`config.mk`:
```
export PLATFORM = ihp-sg13g2
export DESIGN_NAME = sram_access_ctrl
export DESIGN_NICKNAME = d
export VERILOG_FILES = /design/src/rtl/sram_access_ctrl.sv
export SDC_FILE = /design/constraint.sdc
export NUM_CORES = 1
export LEC_CHECK = 0
export BUFFER_PORTS_ARGS = -buffer_cell sg13g2_buf_4
export CORE_AREA = 30 30 152 276
export DETAILED_ROUTE_END_ITERATION = 12
export DIE_AREA = 0 0 182 306
export HOLD_SLACK_MARGIN = 0.12
export PLACE_DENSITY_LB_ADDON = 0.12
export SYNTH_ARGS = -nofsm -noshare
export SYNTH_HDL_FRONTEND = slang
export SYNTH_SLANG_ARGS = --single-unit
export TNS_END_PERCENT = 20
```
`constraint.sdc`:
```
create_clock -name clk_i -period 1.67 [get_ports clk_i]
set_input_delay 0.167 -clock clk_i [delete_from_list [all_inputs] [get_ports clk_i]]
set_output_delay 0.167 -clock clk_i [all_outputs]
set_load 0.03 [all_outputs]
```
`src/rtl/sram_access_ctrl.sv`:
```
// sram_access_ctrl: turns one 32-bit MEM-stage load/store into two sequenced
// 16-bit SRAM accesses (low half, then high half), stalling the pipeline via
// ready_o while the access is in flight.
// Optional feature macro: SRAM_CTRL_RDBUF_EN (one-entry read buffer that lets
// a load of the most recently accessed word complete without SRAM activity).
module sram_access_ctrl #(
    parameter int ADDR_W      = 16,
    parameter int WAIT_CYCLES = 3,
    parameter int BASE_ADDR   = 1024
) (
    input  logic              clk_i,
    input  logic              rst_ni,
    input  logic              mem_r_en_i,
    input  logic              mem_w_en_i,
    input  logic [31:0]       addr_i,
    input  logic [31:0]       wdata_i,
    output logic [31:0]       rdata_o,
    output logic              ready_o,
    output logic [ADDR_W-1:0] sram_addr_o,
    output logic [15:0]       sram_wdata_o,
    input  logic [15:0]       sram_rdata_i,
    output logic              sram_we_n_o
);

    localparam int OFF_W = ADDR_W - 1;
    localparam int CNT_W = (WAIT_CYCLES > 1) ? $clog2(WAIT_CYCLES) : 1;
    localparam logic [CNT_W-1:0] CNT_LAST = CNT_W'(WAIT_CYCLES - 1);

    typedef enum logic [1:0] {
        ST_IDLE = 2'd0,
        ST_LO   = 2'd1,
        ST_HI   = 2'd2,
        ST_DONE = 2'd3
    } state_t;

    state_t             state_q, state_d;
    logic [CNT_W-1:0]   cnt_q, cnt_d;
    logic [OFF_W-1:0]   off_q, off_d;
    logic [15:0]        wdata_hi_q, wdata_hi_d;
    logic               wr_q, wr_d;
    logic [31:0]        rdata_q, rdata_d;
    logic [ADDR_W-1:0]  sram_addr_q, sram_addr_d;
    logic [15:0]        sram_wdata_q, sram_wdata_d;
    logic               sram_we_n_q, sram_we_n_d;
    logic               req_s;
    logic [OFF_W-1:0]   off_s;

`ifdef SRAM_CTRL_RDBUF_EN
    logic [15:0]        wdata_lo_q, wdata_lo_d;
    logic               buf_vld_q, buf_vld_d;
    logic [OFF_W-1:0]   buf_off_q, buf_off_d;
    logic [31:0]        buf_data_q, buf_data_d;
`endif

    assign req_s = mem_r_en_i | mem_w_en_i;
    // Word offset relative to the SRAM window; truncation makes it wrap modulo the SRAM size.
    assign off_s = OFF_W'((addr_i - 32'(BASE_ADDR)) >> 2);

    assign ready_o      = ~req_s | (state_q == ST_DONE);
    assign rdata_o      = rdata_q;
    assign sram_addr_o  = sram_addr_q;
    assign sram_wdata_o = sram_wdata_q;
    assign sram_we_n_o  = sram_we_n_q;

    // State and datapath registers with synchronous active-low reset.
    always_ff @(posedge clk_i) begin
        if (!rst_ni) begin
            state_q      <= ST_IDLE;
            cnt_q        <= '0;
            off_q        <= '0;
            wdata_hi_q   <= 16'h0000;
            wr_q         <= 1'b0;
            rdata_q      <= 32'h0000_0000;
            sram_addr_q  <= '0;
            sram_wdata_q <= 16'h0000;
            sram_we_n_q  <= 1'b1;
`ifdef SRAM_CTRL_RDBUF_EN
            wdata_lo_q   <= 16'h0000;
            buf_vld_q    <= 1'b0;
            buf_off_q    <= '0;
            buf_data_q   <= 32'h0000_0000;
`endif
        end else begin
            state_q      <= state_d;
            cnt_q        <= cnt_d;
            off_q        <= off_d;
            wdata_hi_q   <= wdata_hi_d;
            wr_q         <= wr_d;
            rdata_q      <= rdata_d;
            sram_addr_q  <= sram_addr_d;
            sram_wdata_q <= sram_wdata_d;
            sram_we_n_q  <= sram_we_n_d;
`ifdef SRAM_CTRL_RDBUF_EN
            wdata_lo_q   <= wdata_lo_d;
            buf_vld_q    <= buf_vld_d;
            buf_off_q    <= buf_off_d;
            buf_data_q   <= buf_data_d;
`endif
        end
    end

    // Next-state and registered-output logic for the IDLE/LO/HI/DONE sequence.
    always_comb begin
        state_d      = state_q;
        cnt_d        = cnt_q;
        off_d        = off_q;
        wdata_hi_d   = wdata_hi_q;
        wr_d         = wr_q;
        rdata_d      = rdata_q;
        sram_addr_d  = sram_addr_q;
        sram_wdata_d = sram_wdata_q;
        sram_we_n_d  = sram_we_n_q;
`ifdef SRAM_CTRL_RDBUF_EN
        wdata_lo_d   = wdata_lo_q;
        buf_vld_d    = buf_vld_q;
        buf_off_d    = buf_off_q;
        buf_data_d   = buf_data_q;
`endif
        case (state_q)
            ST_IDLE: begin
                if (req_s) begin
                    off_d      = off_s;
                    wdata_hi_d = wdata_i[31:16];
                    wr_d       = mem_w_en_i;   // both enables high counts as a store
                    cnt_d      = '0;
`ifdef SRAM_CTRL_RDBUF_EN
                    wdata_lo_d = wdata_i[15:0];
                    if (!mem_w_en_i && buf_vld_q && (buf_off_q == off_s)) begin
                        // Buffer hit: answer from the buffer, leave the SRAM pins alone.
                        state_d = ST_DONE;
                        rdata_d = buf_data_q;
                    end else begin
                        state_d      = ST_LO;
                        sram_addr_d  = {off_s, 1'b0};
                        sram_wdata_d = wdata_i[15:0];
                        sram_we_n_d  = ~mem_w_en_i;
                    end
`else
                    state_d      = ST_LO;
                    sram_addr_d  = {off_s, 1'b0};
                    sram_wdata_d = wdata_i[15:0];
                    sram_we_n_d  = ~mem_w_en_i;
`endif
                end else begin
                    state_d = ST_IDLE;
                end
            end
            ST_LO: begin
                if (cnt_q == CNT_LAST) begin
                    cnt_d        = '0;
                    state_d      = ST_HI;
                    sram_addr_d  = {off_q, 1'b1};
                    sram_wdata_d = wdata_hi_q;
                    if (!wr_q) begin
                        rdata_d[15:0] = sram_rdata_i;
                    end else begin
                        rdata_d = rdata_q;
                    end
                end else begin
                    cnt_d = cnt_q + CNT_W'(1);
                end
            end
            ST_HI: begin
                if (cnt_q == CNT_LAST) begin
                    cnt_d       = '0;
                    state_d     = ST_DONE;
                    sram_we_n_d = 1'b1;
                    if (!wr_q) begin
                        rdata_d[31:16] = sram_rdata_i;
                    end else begin
                        rdata_d = rdata_q;
                    end
`ifdef SRAM_CTRL_RDBUF_EN
                    buf_vld_d = 1'b1;
                    buf_off_d = off_q;
                    if (wr_q) begin
                        buf_data_d = {wdata_hi_q, wdata_lo_q};
                    end else begin
                        buf_data_d = {sram_rdata_i, rdata_q[15:0]};
                    end
`endif
                end else begin
                    cnt_d = cnt_q + CNT_W'(1);
                end
            end
            ST_DONE: begin
                // The pipeline advances here; a still-high request is a new instruction.
                state_d = ST_IDLE;
            end
            default: begin
                state_d     = ST_IDLE;
                sram_we_n_d = 1'b1;
            end
        endcase
    end

endmodule

```
# Yosys cells after proc, flatten, opt, wreduce, memory -nomap -nowiden
# Index checks and enable logic that the tools add are counted.
# totals
input_bits,84
output_inout_bits,66
rom_bits,0
register_bits,101
mem_count,0
word_cells,58
latch_bits,0
ramBits,0
# classes
multipliers,0
order_cmp,0
n_eq_ne,7
div_mod_pow,0
n_shift,0
n_mux,20
bitwise_logic,7
addsub,2
n_reduce_logical,12
# ops
cell,count
16-bit 2-to-1 mux,6
16-bit one-hot mux with 2 select lines,2
32-bit one-hot mux with 2 select lines,1
32-bit 2-to-1 mux,1
17-bit by 11-bit subtractor with 17-bit output (second input constant),1
2-bit 2-to-1 mux,4
2-bit one-hot mux with 4 select lines,1
4-bit AND reduction,2
2-bit equality test (second input constant),3
2-bit != test (second input constant),3
2-bit AND reduction,3
3-bit AND reduction,2
2-bit nonzero test,3
1-bit NOT,5
2-bit one-hot mux with 2 select lines,1
1-bit 2-to-1 mux,3
2-bit by 1-bit adder with 2-bit output (second input constant),1
2-bit by 1-bit equality test with 1-bit output (second input constant),1
2-bit zero test,1
1-bit bitwise OR,2
1-bit one-hot mux with 2 select lines,1
2-bit OR reduction,1

# Longest topological paths before layout
# Gate-level depths: netlist of the first run.
# depth
word_depth,4
mapped_depth,8
ltp_nobuf,4

# Worst setup path after synthesis of the first run
# Ideal clock, no wire load.
# synth_path
path_kind,register -> register
from,reg state_q[1]
to,"reg rdata_q[2], in the netlist rdata_o[2]"
path_buffers,3
required_time_ps,1544
period_less_slack_ps,999
setup_ps,126
path_slack_ps,671
path_stages_with_launch,8
arrival_time_ps,873
path_cell_list,dfrbpq_1 > buf_8 > nand2b_1 > buf_4 > nor3_2 > buf_8 > nand3_1 > a21oi_1
# synth_via
elab_chain_len,3
word_cells_on_any_way,5
cone_classes,eq/ne: 2; mux: 1; bitwise: 1; reduce/logical: 1
# synth_rtl
item,line_no,rtl
"start, declared",36,"state_t state_q, state_d;"
"start signal, assigned",84,state_q <= state_d;
2-bit equality test,119,case (state_q)
1-bit NOT (no source line),--,
4-bit AND reduction (no source line),--,
"end signal, assigned",89,rdata_q <= rdata_d;
"end, declared",41,"logic [31:0] rdata_q, rdata_d;"
# Parallel ways exist; a longest one is shown, timed or not. The select of a mux whose other input is x is not followed.
# A chain may end at the register's enable or synchronous reset.

# Final worst setup path of the first run
# layout_path
from,in mem_r_en_i
to,"reg sram_addr_q[3], in the netlist sram_addr_o[3]"
# layout_via
elab_chain_len,3
# layout_rtl
item,line_no,rtl
"start, declared",13,"input logic mem_r_en_i,"
1-bit bitwise OR,55,assign req_s = mem_r_en_i | mem_w_en_i;
2-bit != test (no source line),--,
3-bit AND reduction (no source line),--,
"end signal, assigned",90,sram_addr_q <= sram_addr_d;
"end, declared",42,"logic [ADDR_W-1:0] sram_addr_q, sram_addr_d;"
# No other way between the ends.

==> flow_summary.toml, run 1 <==
[layout]
final_cell_count_no_fill = 852
layout.filler_cells = 1839
final_core_util = 0.444
nets = 927
area_delta_synth_final_pct = 51.2
final_layout_size_suffix_gt1_frac = 0.190
insertedDiodeCount = 0
final_area_um2 = 13300

[timing]
max-slew-margin-rel = 0.903
grt_setup_unrepaired = "no"
fmax_mhz = 745
worst_slew_pin_tran_ns = 0.243
pins_over_their_fanout_limit = 1
finClkSkew_ns = 0.00674
timing_hold_violations_final = 0
setup_viol_count_final = 0
clock_period_minus_final_worst_setup_slack_ns = 1.34
period_share = 0.804
setup_tns_ns = 0
final-max-slew-violation-count = 0
postLayoutSetupSlackWorst_ns = 0.328

[yosys]
synth_area_per_inst_um2 = 17.0
synth_seq_cells = 101
synth_area_um2 = 8760
netlist.area_leader.share = 0.565
synth_seq_area_share = 0.565
synth.top_cells.by_area = "sg13g2_dfrbpq_1 (56%), sg13g2_nand2_1 (7.6%), sg13g2_a21oi_1 (6.8%)"
synth-compound-area-share = 0.125
synthDominantAreaCellType = "sg13g2_dfrbpq_1"
synth.lib_cells_used.distinct = 30
ys.warnings.count = 1
postSynthCellCount = 514
synth_comb_area_leader = "simple AND/OR/NAND/NOR gates"
yosys.area_share.simple = 0.242
muxShareOfSynthArea = 0.00828
yosys.area_share.xor_xnor = 0.00497

[detailed_routing]
detailedRoute.firstIterationViolations = 168
drtAntennaViolNets = 0
finalWirelength_um = 21400
drc = 0
detail_route.first_pass.iterations = 4
route.detailed.vias_per_inst = 5.04
via_count = 4297
routed_wl_per_cell_um = 25.1

[global_route]
grt_first_pass_wirelength_um = 32700
grt_usage = 0.0528
grt_antenna_before_repair = 0
grt_overflow = 0
first_global_vias = 4824
grt_max_degree = 17

[clock_network]
cts_sinks = 101
clockBufferDepth = 2
cts-htree-levels = 4
tritoncts = "built"
tritoncts.num_buffers = 17
cts_setup_buffers = 0
worst_skew_pair.late_latency_ns = 0.30
clkSlewWorstSetupHoldPaths_ns = 0.03
cts_resized = 0
clock_tree.root_cell = "sg13g2_buf_8"

[critical_path]
timing.critical_path.fanout_max = 8
crit-reg2reg-launch = "state_q[0]"
cp.required_ns = 1.83
ff2ff_setup_slack_ns = 0.34
worstSetupStartpoint = "mem_r_en_i"
reg2reg_to = "sram_addr_o[3]"
critPathLaunchType = "primary input"
end_kind = "register"
reg2reg_depth = 6
crit_arrival_ns = 1.50
critical_path_class = "in -> reg"
worst_setup_endpoint = "sram_addr_o[3]"

[place]
final_weighted_congestion_in_routability_driven_placement = 0.527
placedInstanceArea_um2 = 11500
number_of_placed_cells_counting_well_taps = 764
buffer_ports.inserted = 132
dp_hpwl_um = 17100
dp_worst_setup_slack_ns = 0.343

[job]
max-cap-violations = 0

[power]
power.density_cell_area_nw_per_um2 = 483
ir_drop_worst_case_vdd_uv = 5270
cellLeakagePower_nw = 1130

[run_status]
violations = "max-fanout violations"
outcome = "finished with violations"

[floorplan]
top_level_ports = 150
num_tap_cells = 0
floorplan.die.width_um = 182
die-height_um = 306
design.core.area_um2 = 29800
fp-row-count = 65
dieArea_um2 = 55700
floorplan.initialDensity = 0.294

[hold_path]
class_of_the_worst_hold_path = "in -> reg"
[report_power, final]
part	switching, mW	total, mW	internal (mW)
Clock	0.755	2.21	1.45
Sequential	0.0485	3.49	3.44
Combinational	0.347	0.711	0.364
[Yosys cell counts]
master           count
sg13g2_dfrbpq_1    101
sg13g2_nand2_1      92
sg13g2_a21oi_1      66
sg13g2_nor3_1       31
sg13g2_and2_1       29
sg13g2_nor2b_1      28
sg13g2_a221oi_1     25
sg13g2_buf_1        24
sg13g2_nand2b_1     23
sg13g2_nand3_1      22
sg13g2_buf_2        16
sg13g2_nor2_1       11
sg13g2_o21ai_1      11
sg13g2_buf_4         5
sg13g2_mux2_1        4
sg13g2_or2_1         4
sg13g2_buf_8         3
sg13g2_nand3b_1      3
sg13g2_a22oi_1       2
sg13g2_inv_1         2
sg13g2_nor3_2        2
sg13g2_xnor2_1       2
sg13g2_a21o_1        1
sg13g2_and3_1        1
sg13g2_nor2_2        1
sg13g2_nor4_1        1
sg13g2_or3_1         1
sg13g2_or4_1         1
sg13g2_tiehi         1
sg13g2_xor2_1        1
[what timing repair did]
item,CTS,global route
endpoints found under the setup margin,0,0
hold endpoints to repair,83,0
hold buffers,60,0
[critical path: stages]
cell,delay [ns]
sg13g2_dlygate4sd3_1,0.37
sg13g2_buf_4,0.08
sg13g2_or2_1,0.16
sg13g2_nand2_1,0.16
sg13g2_buf_1,0.16
sg13g2_buf_1,0.17
sg13g2_a221oi_1,0.10
sg13g2_nor3_1,0.12
[placed cells by master (no fill, tap or decap), types with 3 or more instances in the layout]
cell type and n:
sg13g2_nand2_1 92, sg13g2_or2_1 4, sg13g2_inv_1 13, sg13g2_nor2b_1 28, sg13g2_o21ai_1 11, sg13g2_nand3b_1 3
sg13g2_dfrbpq_1 101, sg13g2_a21oi_1 66, sg13g2_buf_1 56, sg13g2_mux2_1 4, sg13g2_dlygate4sd3_1 60, sg13g2_nor3_1 31
sg13g2_nand2b_1 23, sg13g2_buf_2 7, sg13g2_nor2_1 11, sg13g2_tiehi 101, sg13g2_buf_16 16, sg13g2_and2_1 29
sg13g2_a221oi_1 25, sg13g2_buf_4 134, sg13g2_nand3_1 22
[metal layers]
| metal | wire, µm | part of all wire | up-vias | GRT usage |
|---|---|---|---|---|
| Metal2 | 10400 | 0.49 | 1882 | 0.115 |
| Metal5 | 0 | 0 | - | 0 |
| Metal3 | 11000 | 0.51 | 14 | 0.0976 |
| Metal4 | 28 | 0.0013 | 0 | 0 |
| Metal1 | - | - | 2401 | - |
[registers in the layout, indices dropped and copies added (netlist names)]
register / count
rdata_o: 32
sram_addr_o: 16
sram_wdata_o: 16
wdata_hi_q: 16
off_q: 15
cnt_q: 2
state_q: 2
sram_we_n_o: 1
wr_q: 1
[stage by stage]
step           hold slack (ns)  total power, mW
2_1_floorplan            0.273             3.86
3_3_place_gp             0.284             4.15
3_5_place_dp             0.288             4.15
4_1_cts                  0.122             6.49
5_1_grt                  0.136             6.64
6_report                 0.146             6.41
[worst min-delay path by stage]
stage	startpoint	endpoint	cells after the start
floorplan	addr_i[2]	off_q[0]	2
global placement	sram_addr_o[13]	sram_addr_o[13]	2
detailed placement	sram_addr_o[14]	sram_addr_o[14]	2
CTS	addr_i[11]	off_q[9]	4
global route	addr_i[15]	off_q[13]	4
finish	addr_i[11]	off_q[9]	4
[area by class of cell]
| type | instances | area [µm²] | area share |
|---|---|---|---|
| multi-input combinational | 362 | 3330 | 0.252 |
| inverter | 2 | 10.9 | 0.000821 |
| timing repair buffer | 258 | 3420 | 0.258 |
| clock inverter | 11 | 59.9 | 0.00452 |
| clock buffer | 17 | 749 | 0.0565 |
| sequential | 101 | 4950 | 0.373 |
| tie | 101 | 733 | 0.0553 |
[logic make-up after synthesis]
group                     after synthesis
other                                   1
muxes                                   4
AOI/OAI and AO/OA                     105
DFF                                   101
xor gates and xnor gates                3
and+or+nand+nor                       250
buffers and inverters                  50
Power figures use the tool's default switching activity.
==> run 2: changes to the inputs <==
==> constraint.sdc (replaced) <==
create_clock -name clk_i -period 1.2 [get_ports clk_i]
set_input_delay 0.12 -clock clk_i [delete_from_list [all_inputs] [get_ports clk_i]]
set_output_delay 0.12 -clock clk_i [all_outputs]
set_load 0.03 [all_outputs]
==> run 2 against run 1 <==
The run still ends with max-fanout violations unresolved. Total power increased by 40%. First-iteration DRC count decreased by 19%. Non-clock buffer count increased by 18.
==> flow_summary.toml, run 2 (synthesis gave the netlist of run 1 again) <==
[global_route]
first_global_vias = 4872
grt_first_pass_wirelength_um = 32800
grt_overflow = 0
grt_usage = 0.0533
grt_max_degree = 17
grt_antenna_before_repair = 0

[critical_path]
cp.required_ns = 1.38
critPathLaunchType = "primary input"
crit-reg2reg-launch = "state_q[1]"
critical_path_class = "in -> reg"
timing.critical_path.fanout_max = 8
worstSetupStartpoint = "mem_w_en_i"
end_kind = "register"
reg2reg_depth = 6
crit_arrival_ns = 1.29

[timing]
setup_tns_ns = 0
finClkSkew_ns = 0.00766
clock_period_minus_final_worst_setup_slack_ns = 1.11
fmax_mhz = 899
setup_viol_count_final = 0
worst_slew_pin_tran_ns = 0.192
holdWs_ns = 0.150
period_share = 0.927
timing_hold_violations_final = 0
pins_over_their_fanout_limit = 1
max-slew-margin-rel = 0.924
final-max-slew-violation-count = 0

[place]
final_weighted_congestion_in_routability_driven_placement = 0.529
buffer_ports.inserted = 132
number_of_placed_cells_counting_well_taps = 777
dp_hpwl_um = 17200

[clock_network]
cts-htree-levels = 4
worst_skew_pair.late_latency_ns = 0.30
cts_setup_buffers = 0
tritoncts.num_buffers = 17
tritoncts = "built"
cts_sinks = 101
clock_tree.root_cell = "sg13g2_buf_8"
clkSlewWorstSetupHoldPaths_ns = 0.03
clockBufferDepth = 2

[layout]
final_layout_size_suffix_gt1_frac = 0.221
final_cell_count_no_fill = 870
largest_reg_flops = 32
insertedDiodeCount = 0
nets = 945
final_common_cell = "sg13g2_buf_4"
commonest_cells_after_routing_fill_and_taps_aside = "sg13g2_buf_4 (145), sg13g2_dfrbpq_1 (101), sg13g2_tiehi (101), sg13g2_nand2_1 (91), sg13g2_a21oi_1 (66)"
area_delta_synth_final_pct = 55.3

[power]
switchingPower_mw = 1.60
cellLeakagePower_nw = 1110
power_switching_share = 0.179
ir_drop_worst_case_vdd_uv = 16100
power.clock.fraction = 0.342
power.share.sequential = 0.541
post-layout-total-power_mw = 8.96
power.share.combinational = 0.117
power_report.internal_total_mw = 7.36
power.density_cell_area_nw_per_um2 = 659

[detailed_routing]
routed_wl_per_cell_um = 24.6
detailedRoute.firstIterationViolations = 136
via_count = 4417
drtAntennaViolNets = 0
drc = 0
finalWirelength_um = 21400
detail_route.first_pass.iterations = 4
route.detailed.vias_per_inst = 5.08

[run_status]
violations = "max-fanout violations"
outcome = "finished with violations"

[floorplan]
floorplan.initialDensity = 0.294
top_level_ports = 150
dieArea_um2 = 55700
die-height_um = 306
fp-row-count = 65
design.core.area_um2 = 29800
num_tap_cells = 0
floorplan.die.width_um = 182

[hold_path]
class_of_the_worst_hold_path = "in -> reg"
min_path_cells = 4
holdCritStartpoint = "addr_i[14]"

[job]
max-cap-violations = 0
==> run 2: area by class of cell <==
| type | instances | area [µm²] |
|---|---|---|
| flip-flops and latches | 101 | 4950 |
| inverters | 2 | 10.9 |
| fillers | 1813 | 16200 |
| multi-input cells | 362 | 3350 |
| clock inverters | 11 | 59.9 |
| clock buffers | 17 | 749 |
| tie cells | 101 | 733 |
| repair buffers | 276 | 3760 |
==> run 2: critical path, cell delays in order <==
cell and delay, ns:
sg13g2_dlygate4sd3_1 0.36, sg13g2_buf_4 0.08, sg13g2_or2_1 0.16, sg13g2_a22oi_1 0.14
sg13g2_buf_4 0.15, sg13g2_buf_2 0.11, sg13g2_nor2b_1 0.12, sg13g2_nor3_1 0.04
==> run 2: worst paths after layout <==
kind | slack [ns] | end
max | 0.09 | sram_wdata_o[9]
min | 0.15 | off_q[12]
max reg2reg | 0.11 | rdata_o[2]
min reg2reg | 0.29 | sram_addr_o[12]
==> run 2: per-stage QoR <==
| stage | setup slack [ns] | area [µm²] | utilization |
|---|---|---|---|
| floorplan | 0.201 | 9490 | - |
| global placement | -0.00216 | 11700 | 0.392 |
| detailed placement | -0.000775 | 11700 | 0.392 |
| CTS | 0.0198 | 13600 | 0.455 |
| global route | -0.00649 | 13600 | 0.456 |
| finish | 0.0876 | 13600 | 0.456 |
==> run 2: metal layers <==
metal   track usage  vias up  routed length, µm
Metal4            0        0                111
Metal2        0.116     1955              10300
Metal1            -     2436                  -
Metal5            0        -                  0
Metal3       0.0982       26              10900
==> run 2: power groups by stage <==
stage | logic, mW | clock network, mW | registers (mW)
floorplan | 0.402 | 0 | 4.97
global route | 1.16 | 3.27 | 4.86
finish | 1.05 | 3.07 | 4.85
global placement | 0.915 | 0 | 4.89
detailed placement | 0.917 | 0 | 4.89
CTS | 1.06 | 3.16 | 4.85
==> run 2: repair_timing <==
action                                  in CTS  in global routing
gates cloned                                 0                  0
hold buffers                                65                  0
pin swaps                                    0                  3
hold endpoints to repair                    93                  0
endpoints found under the setup margin       3                 41
resized for setup                            1                 13
